**src/rtl/updn_cmd_ctrl.sv**
```systemverilog
`default_nettype none
// ============================================================================
//  Module   : updn_cmd_ctrl
//  Purpose  : Conditions raw buttons/switches into single-cycle load/up/down
//             commands with auto-repeat and limit suppression.
//  Revision : 1.0  initial release
// ============================================================================
module updn_cmd_ctrl #(
   parameter int DEB_CYCLES    = 16,
   parameter int REPEAT_DELAY  = 64,
   parameter int REPEAT_PERIOD = 8
) (
   input  logic       clk,
   input  logic       rst_n,
   input  logic       btn_up,
   input  logic       btn_down,
   input  logic       btn_load,
   input  logic [4:0] sw_in,
   input  logic       high,
   input  logic       low,
   output logic       load,
   output logic       up,
   output logic       down,
   output logic [4:0] in
);

   localparam int c_DEB_W   = $clog2(DEB_CYCLES);
   localparam int c_TMR_MAX = (REPEAT_DELAY > REPEAT_PERIOD) ? REPEAT_DELAY : REPEAT_PERIOD;
   localparam int c_TMR_W   = $clog2(c_TMR_MAX + 1);

   localparam logic [c_DEB_W-1:0] c_DEB_LAST = c_DEB_W'(DEB_CYCLES - 1);
   localparam logic [c_TMR_W-1:0] c_DLY_LAST = c_TMR_W'(REPEAT_DELAY - 1);
   localparam logic [c_TMR_W-1:0] c_PER_LAST = c_TMR_W'(REPEAT_PERIOD - 1);

   localparam int c_UP = 0;
   localparam int c_DN = 1;
   localparam int c_LD = 2;

   localparam logic [1:0] S_IDLE   = 2'd0;
   localparam logic [1:0] S_DELAY  = 2'd1;
   localparam logic [1:0] S_REPEAT = 2'd2;
   localparam logic [1:0] S_LOCKED = 2'd3;

   logic [2:0] w_btn_raw;
   logic [2:0] w_lvl;
   logic [2:0] w_press;

   assign w_btn_raw = {btn_load, btn_down, btn_up};

   // w_lvl is the debounced level including a flip taking effect this edge,
   // so conflicts/releases are seen as early as the debouncer resolves them.
   genvar gi;
   generate
      for (gi = 0; gi < 3; gi++) begin : g_btn
         logic               r_s1;
         logic               r_s2;
         logic               r_deb;
         logic               r_deb_d;
         logic               r_press;
         logic [c_DEB_W-1:0] r_cnt;
         logic               w_flip;

         assign w_flip = (r_s2 != r_deb) && (r_cnt == c_DEB_LAST);

         always_ff @(posedge clk or negedge rst_n) begin
            if (!rst_n) begin
               r_s1    <= 1'b0;
               r_s2    <= 1'b0;
               r_deb   <= 1'b0;
               r_deb_d <= 1'b0;
               r_press <= 1'b0;
               r_cnt   <= '0;
            end else begin
               r_s1    <= w_btn_raw[gi];
               r_s2    <= r_s1;
               if ((r_s2 == r_deb) || w_flip)
                  r_cnt <= '0;
               else
                  r_cnt <= r_cnt + c_DEB_W'(1);
               if (w_flip)
                  r_deb <= ~r_deb;
               r_deb_d <= r_deb;
               r_press <= r_deb & ~r_deb_d;
            end
         end

         assign w_lvl[gi]   = r_deb ^ w_flip;
         assign w_press[gi] = r_press;
      end
   endgenerate

   logic [4:0] r_sw_s1;
   logic [4:0] r_sw_s2;

   always_ff @(posedge clk or negedge rst_n) begin
      if (!rst_n) begin
         r_sw_s1 <= '0;
         r_sw_s2 <= '0;
      end else begin
         r_sw_s1 <= sw_in;
         r_sw_s2 <= r_sw_s1;
      end
   end

   logic [1:0]         r_state;
   logic               r_dir;
   logic [c_TMR_W-1:0] r_tmr;
   logic [1:0]         w_state_nxt;
   logic               w_dir_nxt;
   logic [c_TMR_W-1:0] w_tmr_nxt;
   logic               w_fire;
   logic               w_fire_dn;
   logic               w_own;
   logic               w_oth;

   // r_dir selects the active button: 0 = up, 1 = down
   assign w_own = r_dir ? w_lvl[c_DN] : w_lvl[c_UP];
   assign w_oth = r_dir ? w_lvl[c_UP] : w_lvl[c_DN];

   always_ff @(posedge clk or negedge rst_n) begin
      if (!rst_n) begin
         r_state <= S_IDLE;
         r_dir   <= 1'b0;
         r_tmr   <= '0;
      end else begin
         r_state <= w_state_nxt;
         r_dir   <= w_dir_nxt;
         r_tmr   <= w_tmr_nxt;
      end
   end

   always_comb begin
      w_state_nxt = r_state;
      w_dir_nxt   = r_dir;
      w_tmr_nxt   = '0;
      w_fire      = 1'b0;
      w_fire_dn   = r_dir;
      if (w_press[c_LD]) begin
         w_state_nxt = S_LOCKED;
      end else begin
         case (r_state)
            S_IDLE: begin
               if (w_lvl[c_UP] && w_lvl[c_DN]) begin
                  w_state_nxt = S_LOCKED;
               end else if (w_press[c_DN] && !w_lvl[c_UP]) begin
                  w_fire      = 1'b1;
                  w_fire_dn   = 1'b1;
                  w_dir_nxt   = 1'b1;
                  w_state_nxt = S_DELAY;
               end else if (w_press[c_UP] && !w_lvl[c_DN]) begin
                  w_fire      = 1'b1;
                  w_fire_dn   = 1'b0;
                  w_dir_nxt   = 1'b0;
                  w_state_nxt = S_DELAY;
               end
            end
            S_DELAY, S_REPEAT: begin
               if (w_oth) begin
                  w_state_nxt = S_LOCKED;
               end else if (!w_own) begin
                  w_state_nxt = S_IDLE;
               end else if (r_tmr == ((r_state == S_DELAY) ? c_DLY_LAST : c_PER_LAST)) begin
                  w_fire      = 1'b1;
                  w_state_nxt = S_REPEAT;
               end else begin
                  w_tmr_nxt = r_tmr + c_TMR_W'(1);
               end
            end
            S_LOCKED: begin
               if (!w_lvl[c_UP] && !w_lvl[c_DN])
                  w_state_nxt = S_IDLE;
            end
            default: w_state_nxt = S_IDLE;
         endcase
      end
   end

   logic w_load_nxt;
   logic w_up_nxt;
   logic w_dn_nxt;

   // Limit flags only mask the pulse; the timer keeps its schedule.
   always_comb begin
      w_load_nxt = w_press[c_LD];
      w_up_nxt   = w_fire && !w_fire_dn && !high;
      w_dn_nxt   = w_fire &&  w_fire_dn && !low;
   end

   always_ff @(posedge clk or negedge rst_n) begin
      if (!rst_n) begin
         load <= 1'b0;
         up   <= 1'b0;
         down <= 1'b0;
         in   <= '0;
      end else begin
         load <= w_load_nxt;
         up   <= w_up_nxt;
         down <= w_dn_nxt;
         if (w_load_nxt)
            in <= r_sw_s2;
      end
   end

endmodule
`default_nettype wire

```
**config.mk**
```make
export PLATFORM = ihp-sg13g2
export DESIGN_NAME = updn_cmd_ctrl
export DESIGN_NICKNAME = d
export VERILOG_FILES = /design/src/rtl/updn_cmd_ctrl.sv
export SDC_FILE = /design/constraint.sdc
export NUM_CORES = 1
export LEC_CHECK = 0
export BUFFER_PORTS_ARGS = -buffer_cell sg13g2_buf_1
export CAP_MARGIN = 20
export CORE_ASPECT_RATIO = 1.25
export CORE_MARGIN = 20
export CORE_UTILIZATION = 50
export CTS_CLUSTER_DIAMETER = 30
export CTS_CLUSTER_SIZE = 4
export DETAILED_ROUTE_END_ITERATION = 7
export PLACE_DENSITY = 0.73
export SYNTH_ARGS = -nofsm -noshare
export SYNTH_HDL_FRONTEND = slang
export SYNTH_SLANG_ARGS = --single-unit
```
**constraint.sdc**
```tcl
create_clock -name clk -period 1 [get_ports clk]
set_input_delay 0.2 -clock clk [delete_from_list [all_inputs] [get_ports clk]]
set_output_delay 0.2 -clock clk [all_outputs]
set_load 0.05 [all_outputs]
```
======== Word level (Yosys, flattened, before mapping) ========
Index checks and enable logic that the tools add are counted.
operators by class
  muxes and demuxes ....................... 33
  equality and inequality tests ........... 16
  reduce and logical (&&, ||, !) cells .... 22
  bitwise gates (word level) .............. 11
  $add $sub $neg .......................... 4
operators with widths
  cell                 number
  $mux 7               5
  $mux 2               8
  $mux 1               14
  $add 4x1->4 const B  3
  $eq 4x4->1 const B   3
  $mux 4               3
  $logic_and 1x1->1    11
  $ne 5x5->1 const B   2
  $add 7x1->7 const B  1
  $eq 7x6->1           1
  $mux 6               1
  $not 1->1            6
  $pmux 2 s3           1
  $logic_not 1->1      5
  $eq 2x2->1 const B   2
  $and 1x1->1          3
  $eq 1x1->1           3
  $logic_or 1x1->1     3
  $ne 1x1->1           3
  $ne 3x3->1 const B   1
  $reduce_and 3->1     1
  $eq 2x1->1 const B   1
  $logic_not 2->1      1
  $pmux 1 s2           1
  2 further kinds      3
word-level totals
  register bits after elaboration ......... 55
  word-level logic and storage cells ...... 113
  output and inout bits ................... 8

======== Depth between registers and ports, before layout ========
Gate-level depths: netlist of the first run.
  depth after elaboration ................. 13
  mapped depth ............................ 6
  depth with buffers taken out ............ 6

======== Worst setup path after synthesis of the first run ========
OpenSTA, ideal clock, no wires.
  path kind ............................... register to register
  start ................................... register g_btn[0].r_cnt[0]
  end ..................................... register r_state[0]
  period minus slack after synthesis ...... 1079 ps
  library setup time ...................... 134 ps
  stages on the path, launching flop included .. 6
  setup slack ............................. -79 ps
  data arrival time ....................... 945 ps
  path through ............................ dfrbpq_1 and4_2 mux2_2 or2_1 a221oi_1 a221oi_1
on the way
  longest elaborated chain between the ends .. 9
  elaborated cells on any way between the ends .. 19
ends and longest elaborated chain
  item                    RTL line  source
  from (decl)             60        logic [c_DEB_W-1:0] r_cnt;
  from (signal assigned)  79        r_cnt <= r_cnt + c_DEB_W'(1);
  $eq 4x4->1 *            63        assign w_flip = (r_s2 != r_deb) && (r_cnt == c_DEB_LAST);
  $logic_and 1x1->1 *     63
  $xor 1x1->1 *           87        assign w_lvl[gi] = r_deb ^ w_flip;
  $logic_not 1->1         145, 170
  $logic_and 1x1->1       145       end else if (w_press[c_DN] && !w_lvl[c_UP]) begin
  $mux 2                  145
  $mux 2                  143       if (w_lvl[c_UP] && w_lvl[c_DN]) begin
  $pmux 2 s3              141       case (r_state)
  $mux 2                  138       if (w_press[c_LD]) begin
  to (signal assigned)    126       r_state <= w_state_nxt;
  to (decl)               105       logic [1:0] r_state;
Mark *: on every way between the ends. The rest lies on a longest branch, timed or not.
A chain may end at the register's enable or synchronous reset.

======== Worst setup path in the final report of the first run ========
  start ................................... register g_btn[0].r_cnt[3]
  end ..................................... register r_state[0]
Same word-level chain as after synthesis.

==> results.rst, run 1 <==
.. list-table::
   :header-rows: 1

   * - Metric
     - Value
   * - Clk Latency, worst-skew pair
     - 230 ps
   * - Total global-route track usage
     - 4.64%
   * - Area of combinational cells with multiple inputs
     - 0.00117 mm^2
   * - Mapped Nets
     - 179
   * - Normalized max-slew margin
     - 90.7%
   * - Cell type contributing the most total cell area after synthesis
     - dfrbpq_1
   * - I/O pin cnt
     - 20
   * - Final worst-path setup slack
     - -104 ps
   * - Core Area
     - 0.00744 mm^2
   * - Worst reg2reg path endpoint
     - r_state[0]
   * - Via/cell ratio
     - 5.76
   * - Via count of the first global-routing pass
     - 1,395
   * - Antenna fix cells
     - 0
   * - Timing-limited maximum frequency
     - 905 MHz
   * - Detailed placer's ending HPWL
     - 3.95 mm
   * - Number of nets in the final layout
     - 245
   * - Number of max-fanout violations in the final report
     - 0
   * - Pin count of the biggest net entering global routing
     - 9
   * - Worst EP arrival
     - 1200 ps
   * - Worst hold path class
     - in -> reg
   * - Worst-case hold slack
     - 44.4 ps
   * - Max Buffers Root-to-Sink
     - 2
   * - Area contributors post-synth
     - dfrbpq_1, nor2_1, mux2_1, xnor2_1, xor2_1
   * - Total number of tap cells
     - 0
   * - Outcome
     - finished, violations left
   * - Netlist area before placement
     - 0.00391 mm^2
   * - Floorplan die width
     - 119 um
   * - Clock input transition at the sequential cells of the worst setup and hold paths
     - 50 ps
   * - DRC violation count after routing
     - 0
   * - Setup crit end
     - r_state[0]
   * - Sequential Area
     - 0.00270 mm^2
   * - Clock skew
     - 7.63 ps
   * - Die footprint
     - 0.0165 mm^2
   * - Nature of the critical path startpoint
     - register
   * - Accumulated negative setup slack
     - -648 ps
   * - Crit path max fanout
     - 6
   * - Placed insts
     - 218
   * - Global-route wire length before repair
     - 8.41 mm
   * - Yosys warns
     - 1
   * - TritonCTS Sinks
     - 55
   * - Gr ovfl total
     - 0
   * - Total of fill cells in the finished design
     - 365
   * - Max-cap viol count
     - 0
   * - R2R Setup Slk
     - -100 ps
   * - Static leakage
     - 207 nW
   * - Total CTS buffers
     - 9
   * - Seq cells post-synth
     - 55
   * - Antenna Violating Nets Remaining
     - 0
   * - Register area share after synthesis
     - 69.0%
   * - Buffers added on ports
     - 19
   * - Synthesized netlist cell count
     - 167
   * - Transition at the pin with the smallest max-transition slack
     - 234 ps
   * - Maximum level of the CTS H-tree
     - 3
   * - Vias
     - 1,371
   * - RSZ-0062 raised after global routing
     - yes
   * - Routability cong.
     - 0.494
   * - Worst path required time
     - 1100 ps
   * - Hold Fails Final Rpt
     - 0
   * - Clock root buffer
     - buf_4
   * - Avg WL per Cell
     - 22.1 um
   * - Depth of the worst register-to-register path
     - 5
   * - Area growth, synth to finish
     - 16.1%
   * - Total Power Consumption
     - 0.00403 W
   * - Cts hold-fix bufs
     - 0
   * - Count of cell types in the netlist
     - 24
   * - Number of placement rows
     - 25
   * - Final Non-Filler Cells
     - 238
   * - Worst setup path category
     - reg -> reg
   * - Number of antenna violations at the first check in global routing
     - 0
   * - Cell Pwr Density
     - 888 mW/mm^2
   * - Final setup viols
     - 11
   * - Violated checks
     - negative setup slack
   * - Peak supply drop
     - 0.00570 V
   * - Main flop type after synthesis
     - dfrbpq_1
   * - Final number of max-transition violations
     - 0
   * - Mean post-synth cell area
     - 23.4 um^2
   * - Number of DRC violations after detailed-routing iteration 0
     - 94
   * - Min Clock Period, post-route
     - 1100 ps
   * - First-pass iteration count of the detailed router
     - 4
   * - CP Launch Point
     - g_btn[0].r_cnt[3]
   * - Final period utilization
     - 110%
   * - Fraction of layout instances using a drive strength above 1
     - 11.3%
   * - Worst reg2reg startpoint
     - g_btn[0].r_cnt[3]
   * - CTS tree
     - built
   * - Share of the synthesized area in the top cell type
     - 69.0%
   * - Die height
     - 139 um
   * - Final WL
     - 5.25 mm
   * - Initial core utilization
     - 52.5%
   * - Type of destination of the critical path
     - register
-- area by class of cell --
class | instances | area share (%)
inverter | 8 | 0.960
timing repair buffer | 56 | 9.68
sequential | 55 | 59.5
multi-input combinational | 103 | 25.9
clock buffer | 15 | 3.84
clock inverter | 1 | 0.120
-- what timing repair did --
item                                    CTS  global route
endpoints found under the setup margin   12            12
gates resized for setup                   0             6
pin swaps                                 8             0
setup buffers                             3             1
-- cells in the mapped netlist (all sizes together), types with 2 or more instances --
master,count
a21oi,2
a221oi,4
and2,2
and4,2
dfrbpq,55
inv,8
mux2,12
nand2,8
nand3,6
nand4,6
nor2,24
nor2b,8
or2,3
or3,2
xnor2,11
xor2,8
-- per-stage QoR --
stage	instance area, um^2	worst slack, ps	util (%)
floorplan	3920	-66.2	-
global placement	4310	-60.0	57.9
detailed placement	4310	-82.7	57.9
CTS	4510	-72.6	60.6
global route	4530	-156	61.0
finish	4530	-104	61.0
-- registers in the layout, indices dropped and copies added, names as in the netlist, 2 cells and up --
name and flops:
g_btn.r_deb_d 3, r_sw_s1 5, r_tmr 7, g_btn.r_s2 3, g_btn.r_press 3, g_btn.r_cnt 12, g_btn.r_deb 3, r_sw_s2 5
in 5, r_state 2, g_btn.r_s1 3
-- logic make-up (layout without fill, tap and decap cells) --
family,count (synthesis),after routing,synth area share [%]
buf+inv,9,80,1.49
xor+xnor,19,19,7.06
mux,12,12,5.71
simple gates,63,63,14.0
compound gates,9,9,2.79
flops,55,55,69.0
-- where the power goes --
part	internal [W]	total, W	switching (W)
Clock	0.000402	0.000849	0.000447
Sequential	0.00302	0.00304	0.0000211
Combinational	0.0000576	0.000140	0.0000822
Total	0.00348	0.00403	0.000550
-- cell usage in the layout (no fill, tap or decap), types with 4 or more instances in the layout --
master,count
xnor2_1,11
nand4_1,6
a221oi_1,4
mux2_1,9
buf_2,5
xor2_1,8
buf_4,10
buf_1,55
nor2_1,21
nand3_1,6
nor2b_1,8
nand2_1,8
inv_1,9
dfrbpq_1,52
-- critical path, cell delays in order, from the launching register on --
cell	delay, ps
dfrbpq_1	190
and4_2	210
mux2_2	220
or2_1	120
a221oi_1	130
a221oi_1	100
-- per-layer routing --
metal / vias to the layer above / track usage, % / routed length [um]
Metal2: 587 / 13.2 / 3200
Metal4: 0 / 0.0573 / 103
Metal3: 35 / 6.22 / 1950
Metal1: 749 / - / -
Metal5: - / 0 / 0
-- worst min-delay path by stage --
stage / startpoint / end / slack, ps / depth (start not counted)
floorplan: g_btn[0].r_s1 / g_btn[0].r_s2 / 180 / 0
global placement: g_btn[1].r_s1 / g_btn[1].r_s2 / 180 / 0
detailed placement: r_sw_s1[3] / r_sw_s2[3] / 190 / 0
CTS: btn_up / g_btn[0].r_s1 / 40 / 1
global route: sw_in[3] / r_sw_s1[3] / 20 / 1
finish: btn_up / g_btn[0].r_s1 / 40 / 1
No activity file was read; power rests on OpenSTA's default activity.
==> run 2, diff against run 1 <==
--- a/config.mk
+++ b/config.mk
@@ -8,12 +8,12 @@
 export BUFFER_PORTS_ARGS = -buffer_cell sg13g2_buf_1
 export CAP_MARGIN = 20
 export CORE_ASPECT_RATIO = 1.25
-export CORE_MARGIN = 20
-export CORE_UTILIZATION = 50
+export CORE_MARGIN = 35
+export CORE_UTILIZATION = 51
 export CTS_CLUSTER_DIAMETER = 30
 export CTS_CLUSTER_SIZE = 4
 export DETAILED_ROUTE_END_ITERATION = 7
-export PLACE_DENSITY = 0.73
+export PLACE_DENSITY = 0.74
 export SYNTH_ARGS = -nofsm -noshare
 export SYNTH_HDL_FRONTEND = slang
 export SYNTH_SLANG_ARGS = --single-unit
==> run 2 against run 1 <==
Against the previous run:
- largest power group unchanged
- wire length increased by 3.7%
- power increased by 0.12%
- clock power increased by 0.7%
- sequential share of layout area decreased by 0.29 points
- count of clock-buffer cells in the layout unchanged
- critical path type unchanged
- core utilization increased by 0.72 points
- sequential power about the same
- largest cell class unchanged
- the run still ends with negative setup slack unresolved
- flip-flop and latch count unchanged
- worst setup slack improved by 1.0 ps
- design area increased by 0.56%
==> results.rst, run 2 (synthesized netlist as in run 1, its figures left out) <==
.. list-table::
   :header-rows: 1

   * - Metric
     - Value
   * - Via count of the first global-routing pass
     - 1,416 (+1.5%)
   * - Most Crowded Layer GR
     - Metal2
   * - Min Clock Period, post-route
     - 1100 ps (-1.05 ps)
   * - Total number of tap cells
     - 0 (unchanged)
   * - Outcome
     - finished, violations left
   * - Number of placement rows
     - 25 (unchanged)
   * - Routability cong.
     - 0.478 (-3.2%)
   * - Total CTS buffers
     - 9 (unchanged)
   * - Worst hold path class
     - in -> reg
   * - Final WL
     - 5.44 mm (+3.7%)
   * - Antenna fix cells
     - 0 (unchanged)
   * - DRC violation count after routing
     - 0 (unchanged)
   * - TritonCTS Sinks
     - 55 (unchanged)
   * - Global-route wire length before repair
     - 8.86 mm (+5.3%)
   * - Detailed placer's ending HPWL
     - 4.21 mm (+6.6%)
   * - Crit path max fanout
     - 7 (+1)
   * - Grt Metal2 use
     - 8.53% (-4.6 points)
   * - Final period utilization
     - 110% (about the same)
   * - Antenna Violating Nets Remaining
     - 0 (unchanged)
   * - Worst EP arrival
     - 1210 ps (about the same)
   * - Post-placement cell area
     - 0.00430 mm^2 (-0.21%)
   * - Gr ovfl total
     - 0 (unchanged)
   * - Static leakage
     - 200 nW (-3.2%)
   * - Transition at the pin with the smallest max-transition slack
     - 227 ps (-7.20 ps)
   * - Type of destination of the critical path
     - register
   * - Die footprint
     - 0.0249 mm^2 (+51%)
   * - Clock root buffer
     - buf_4
   * - RSZ-0062 raised after global routing
     - yes
   * - Avg WL per Cell
     - 22.9 um (+3.7%)
   * - Number of max-fanout violations in the final report
     - 0 (unchanged)
   * - Worst path required time
     - 1100 ps (about the same)
   * - Flip-flop count of the largest register after layout
     - 12 (unchanged)
   * - Vias
     - 1,381 (+0.73%)
   * - Peak supply drop
     - 0.00375 V (-34%)
   * - Top flop regs
     - g_btn.r_cnt x12, r_tmr x7
   * - Violated checks
     - negative setup slack
   * - Metal4 track demand over resource
     - 0% (-0.057 points)
   * - Clock input transition at the sequential cells of the worst setup and hold paths
     - 50 ps (about the same)
   * - GR Layer Usage Metal3
     - 4.61% (-1.6 points)
   * - Worst setup path category
     - reg -> reg
   * - Sequential Area
     - 0.00270 mm^2 (about the same)
   * - Final core utilization
     - 61.7% (+0.72 points)
   * - CTS tree
     - built
   * - Hold Fails Final Rpt
     - 0 (unchanged)
   * - Buffers added on ports
     - 19 (unchanged)
   * - Most common library cell in the layout ignoring fill and taps
     - buf_1
   * - Normalized max-slew margin
     - 90.9% (+0.29 points)
   * - Total of fill cells in the finished design
     - 362 (-0.82%)
   * - Core Area
     - 0.00739 mm^2 (-0.61%)
   * - First-pass iteration count of the detailed router
     - 4 (unchanged)
   * - Final worst-path setup slack
     - -103 ps (+1.05 ps)
   * - Maximum level of the CTS H-tree
     - 3 (unchanged)
   * - Via/cell ratio
     - 5.80 (+0.73%)
   * - Area of combinational cells with multiple inputs
     - 0.00120 mm^2 (+2.3%)
   * - Fraction of layout instances using a drive strength above 1
     - 13.9% (+2.5 points)
   * - I/O pin cnt
     - 20 (unchanged)
   * - Clk Latency, worst-skew pair
     - 230 ps (about the same)
   * - Total global-route track usage
     - 3.19% (-1.5 points)
   * - Clock skew
     - 6.67 ps (-0.958 ps)
   * - Area growth, synth to finish
     - 16.7%
   * - Post-route design area
     - 0.00456 mm^2 (+0.56%)
   * - R2R Setup Slk
     - -100 ps (about the same)
   * - Pin count of the biggest net entering global routing
     - 9 (unchanged)
   * - Number of DRC violations after detailed-routing iteration 0
     - 64 (-32%)
   * - Number of antenna violations at the first check in global routing
     - 0 (unchanged)
   * - Timing-limited maximum frequency
     - 906 MHz (about the same)
   * - Initial core utilization
     - 52.8% (+0.32 points)
   * - Max-cap viol count
     - 0 (unchanged)
   * - Final setup viols
     - 12 (+1)
   * - Number of nets in the final layout
     - 245 (unchanged)
   * - Die height
     - 168 um (+21%)
   * - Cell Pwr Density
     - 885 mW/mm^2 (-0.44%)
   * - Register with the highest flop count
     - g_btn.r_cnt
   * - Final number of max-transition violations
     - 0 (unchanged)
   * - Max Buffers Root-to-Sink
     - 2 (unchanged)
   * - Floorplan die width
     - 148 um (+25%)
   * - Cts hold-fix bufs
     - 0 (unchanged)
   * - Commonest non-fill, non-tap cells in the layout
     - buf_1, dfrbpq_1, nor2_1, xnor2_1, buf_4
   * - Nature of the critical path startpoint
     - register
==> run 2: changes by cell type in the layout (fill, tap and decap cells not counted) <==
| cell | change |
|---|---|
| nand2_2 | +2 |
| buf_1 | +2 |
| nor2_2 | +4 |
| dfrbpq_1 | -1 |
| nor2_1 | -4 |
| dfrbpq_2 | +1 |
| a21oi_2 | +1 |
| buf_2 | -2 |
| a21oi_1 | -1 |
| nand2_1 | -2 |
==> run 2: what timing repair did <==
action / CTS / global route
resized for setup: 5 / 8
setup buffers: 5 / 0
endpoints found under the setup margin: 12 / 12
pin swaps: 14 / 5
==> run 2: where the power goes <==
part | internal (W) | switching, W | total (W)
logic | 0.0000567 | 0.0000823 | 0.000139
clock network | 0.000402 | 0.000453 | 0.000855
registers | 0.00302 | 0.0000204 | 0.00304
total | 0.00348 | 0.000555 | 0.00403
==> run 2: final timing paths <==
path / to / from / cells after the start
max: r_state[0] / g_btn[0].r_cnt[3] / 5
min: g_btn[0].r_s1 / btn_up / 1
max reg2reg: r_state[0] / g_btn[0].r_cnt[3] / 5
min reg2reg: r_sw_s2[3] / r_sw_s1[3] / 0
max in group asynchronous: down / rst_n / 2
min in group asynchronous: g_btn[0].r_s2 / rst_n / 2
==> run 2: critical path, stage by stage (launching register included) <==
cell and delay [ps]:
dfrbpq_1 190, and4_2 210, mux2_2 220, or2_1 120, a221oi_1 170, a221oi_1 70
==> run 2: per-layer routing <==
layer | share of wire (%) | wire length, um
Metal2 | 58 | 3160
Metal3 | 40 | 2190
Metal5 | 0.13 | 7
Metal4 | 1.7 | 94
==> run 2: per-stage QoR <==
step	setup WS (ps)	TNS (ps)	total power, W	hold slack [ps]	std cells
6_report	-103	-779	0.00403	42.0	238
5_1_grt	-169	-1410	0.00414	12.8	238
4_1_cts	-94.9	-689	0.00406	32.0	238
3_5_place_dp	-103	-616	0.00322	186	217
3_3_place_gp	-67.8	-289	0.00321	186	217
2_1_floorplan	-66.2	-72.6	0.00314	184	167
==> run 2: area by class of cell <==
type | count | area share [%]
Inverter | 8 | 0.955
Clock inverter | 1 | 0.119
Clock buffer | 15 | 3.82
Sequential cell | 55 | 59.3
Timing Repair Buffer | 56 | 9.55
Multi-Input combinational cell | 103 | 26.3
==> run 3, diff against run 2 <==
--- a/config.mk
+++ b/config.mk
@@ -9,11 +9,12 @@
 export CAP_MARGIN = 20
 export CORE_ASPECT_RATIO = 1.25
 export CORE_MARGIN = 35
-export CORE_UTILIZATION = 51
+export CORE_UTILIZATION = 30
 export CTS_CLUSTER_DIAMETER = 30
 export CTS_CLUSTER_SIZE = 4
 export DETAILED_ROUTE_END_ITERATION = 7
-export PLACE_DENSITY = 0.74
+export PLACE_DENSITY = 0.47
+export SETUP_SLACK_MARGIN = 0.3
 export SYNTH_ARGS = -nofsm -noshare
 export SYNTH_HDL_FRONTEND = slang
 export SYNTH_SLANG_ARGS = --single-unit
==> run 3 against run 2 <==
Against the previous run:
- the run still ends with negative setup slack unresolved
- clock power increased by 0.8%
- core utilization is 24 points lower
- non-clock buffer count grew 8
- count of clock-buffer cells in the layout unchanged
- die area up 37%
- sequential share of layout area decreased by 3.0 points
- clock skew increased by 1.4 ps
- design area up 6.2%
- critical endpoint unchanged
- fmax rose by 1.8%
- critical path type unchanged
- highest routed layer is now Metal4
- final cell count grew 3.4%
- largest cell class unchanged
- global-route usage fell by 0.76 points
==> results.rst, run 3 (synthesized netlist as in run 1, its figures left out) <==
.. list-table::
   :header-rows: 1

   * - Metric
     - Value
   * - Outcome
     - finished, violations left
   * - Violated checks
     - negative setup slack
   * - Timing-limited maximum frequency
     - 923 MHz (+1.8%)
   * - Total global-route track usage
     - 2.43% (-0.76 points)
   * - Total CTS buffers
     - 9 (unchanged)
   * - Top flop regs
     - g_btn.r_cnt x12, r_tmr x7
   * - Antenna fix cells
     - 0 (unchanged)
   * - Final setup viols
     - 12 (unchanged)
   * - Vias
     - 1,325 (-4.1%)
   * - Number of antenna violations at the first check in global routing
     - 0 (unchanged)
   * - Gr ovfl total
     - 0 (unchanged)
   * - Most used cell along the critical path
     - a221oi_1
   * - Initial core utilization
     - 30.8% (-22 points)
   * - Routability cong.
     - 0.472 (-1.2%)
   * - Normalized max-slew margin
     - 91.6% (+0.62 points)
   * - Static leakage
     - 519 nW (+160%)
   * - Maximum level of the CTS H-tree
     - 3 (unchanged)
   * - Detailed placer's ending HPWL
     - 4.26 mm (+1.3%)
   * - Flip-flop count of the largest register after layout
     - 12 (unchanged)
   * - Transition at the pin with the smallest max-transition slack
     - 212 ps (-15.4 ps)
   * - RSZ-0062 raised after global routing
     - yes
   * - Floorplan die width
     - 172 um (+16%)
   * - Pre-CTS setup slack
     - -71.5 ps (+31.3 ps)
   * - Final worst-path setup slack
     - -83.5 ps (+20.0 ps)
   * - Clock input transition at the sequential cells of the worst setup and hold paths
     - 50 ps (about the same)
   * - Slowest cell on the critical path
     - mux2_2
   * - Crit path max fanout
     - 5 (-2)
   * - TritonCTS Sinks
     - 55 (unchanged)
   * - Core Area
     - 0.0127 mm^2 (+72%)
   * - Accumulated negative setup slack
     - -582 ps (+197 ps)
   * - DRC violation count after routing
     - 0 (unchanged)
   * - Area growth, synth to finish
     - 24.0%
   * - I/O pin cnt
     - 20 (unchanged)
   * - Fraction of layout instances using a drive strength above 1
     - 25.2% (+11 points)
   * - Clock root buffer
     - buf_4
   * - Pin count of the biggest net entering global routing
     - 9 (unchanged)
   * - Crit path cell chain
     - and4_2 -> mux2_2 -> or2_1 -> a221oi_1 -> a221oi_1
   * - Max-cap viol count
     - 0 (unchanged)
   * - Die height
     - 198 um (+18%)
   * - Cell Pwr Density
     - 841 mW/mm^2 (-5.0%)
   * - Number of DRC violations after detailed-routing iteration 0
     - 35 (-45%)
   * - Post-placement cell area
     - 0.00438 mm^2 (+1.8%)
   * - Cts hold-fix bufs
     - 0 (unchanged)
   * - Worst setup path category
     - reg -> reg
   * - Hold Fails Final Rpt
     - 0 (unchanged)
   * - Final WL
     - 5.70 mm (+4.7%)
   * - Post-route design area
     - 0.00484 mm^2 (+6.2%)
   * - Metal4 track demand over resource
     - 0% (unchanged)
   * - Via count of the first global-routing pass
     - 1,439 (+1.6%)
   * - Number of placement rows
     - 33 (+32%)
   * - Nature of the critical path startpoint
     - register
   * - Min Clock Period, post-route
     - 1080 ps (-20.0 ps)
   * - Final period utilization
     - 108% (-2.0 points)
   * - Most Crowded Layer GR
     - Metal2
   * - Number of nets in the final layout
     - 253 (+3.3%)
   * - Grt Metal2 use
     - 5.92% (-2.6 points)
   * - Number of max-fanout violations in the final report
     - 0 (unchanged)
   * - Clock skew
     - 8.08 ps (+1.42 ps)
   * - Clk Latency, worst-skew pair
     - 230 ps (about the same)
   * - Buffers added on ports
     - 19 (unchanged)
   * - Worst EP arrival
     - 1190 ps (-20 ps)
   * - Total of fill cells in the finished design
     - 773 (+110%)
   * - Type of destination of the critical path
     - register
   * - Maximum single-stage delay on the critical path
     - 220 ps (about the same)
   * - Final number of max-transition violations
     - 0 (unchanged)
   * - Antenna Violating Nets Remaining
     - 0 (unchanged)
   * - Total Power Consumption
     - 0.00407 W (+0.96%)
   * - Worst path required time
     - 1110 ps (about the same)
   * - Commonest non-fill, non-tap cells in the layout
     - buf_1, dfrbpq_1, nor2_1, dfrbpq_2, buf_8
   * - Die footprint
     - 0.0340 mm^2 (+37%)
   * - Most common library cell in the layout ignoring fill and taps
     - buf_1
   * - CTS tree
     - built
   * - Peak supply drop
     - 0.00312 V (-17%)
   * - First-pass iteration count of the detailed router
     - 4 (unchanged)
   * - Avg WL per Cell
     - 23.2 um (+1.3%)
   * - GR Layer Usage Metal3
     - 3.97% (-0.64 points)
   * - Max Buffers Root-to-Sink
     - 2 (unchanged)
   * - Register with the highest flop count
     - g_btn.r_cnt
   * - Global-route wire length before repair
     - 9.04 mm (+2.1%)
   * - Total number of tap cells
     - 0 (unchanged)
   * - Via/cell ratio
     - 5.39 (-7.2%)
   * - Worst hold path class
     - in -> reg
   * - Worst-case hold slack
     - 43.2 ps (+1.19 ps)
run 3: cell count changes in the layout (fill, tap and decap cells not counted), sizes merged:
| cell | delta |
|---|---|
| buf | +8 |
run 3: worst max-delay path: cells and delay by family, from the launching register on:
| family | cells | cell delay, ps |
|---|---|---|
| compound gates | 2 | 220 |
| flops | 1 | 200 |
| mux | 1 | 220 |
| simple gates | 2 | 320 |
run 3: area by class of cell:
| cell class | instances | area (um^2) | share of cell area, % |
|---|---|---|---|
| clock buffer | 15 | 174 | 3.60 |
| clock inverter | 1 | 5.44 | 0.112 |
| timing repair buffer | 64 | 699 | 14.4 |
| sequential | 55 | 2720 | 56.2 |
| inverter | 8 | 43.5 | 0.899 |
| multi-input combinational | 103 | 1200 | 24.8 |
run 3: path summary, 6_finish.rpt:
| check | startpoint | to | slack [ps] | cells past startpoint |
|---|---|---|---|---|
| setup / recovery | g_btn[0].r_cnt[1] | r_state[0] | -80 | 5 |
| hold / removal | btn_load | g_btn[2].r_s1 | 40 | 1 |
| setup reg to reg | g_btn[0].r_cnt[1] | r_state[0] | -80 | 5 |
| hold reg to reg | r_sw_s1[1] | r_sw_s2[1] | 200 | 0 |
| max in group asynchronous | rst_n | r_sw_s1[3] | 450 | 3 |
| min in group asynchronous | rst_n | g_btn[2].r_cnt[2] | 270 | 2 |
run 3: power by group:
group / switching, W / internal [W] / total, W
combinational: 0.0000841 / 0.0000792 / 0.000163
clock: 0.000460 / 0.000402 / 0.000862
sequential: 0.0000219 / 0.00302 / 0.00305
total: 0.000566 / 0.00351 / 0.00407
run 3: what timing repair did:
| item | CTS | global route |
|---|---|---|
| pin swaps | 8 | 11 |
| setup endpoints to repair | 29 | 29 |
| resized for setup | 37 | 18 |
| setup buffers | 4 | 2 |
run 3: metrics by stage:
| step | std cells | util, % |
|---|---|---|
| 3_3_place_gp | 224 | 34.5 |
| 4_1_cts | 244 | 37.4 |
| 6_report | 246 | 38.2 |
| 5_1_grt | 246 | 38.2 |
| 2_1_floorplan | 167 | - |
| 3_5_place_dp | 224 | 34.5 |
run 3: routing by layer:
| layer | wire (um) | vias up | share of wire, % |
|---|---|---|---|
| Metal1 | - | 763 | - |
| Metal2 | 3350 | 554 | 59 |
| Metal3 | 2320 | 8 | 41 |
| Metal4 | 24 | 0 | 0.42 |
| Metal5 | 0 | - | 0 |
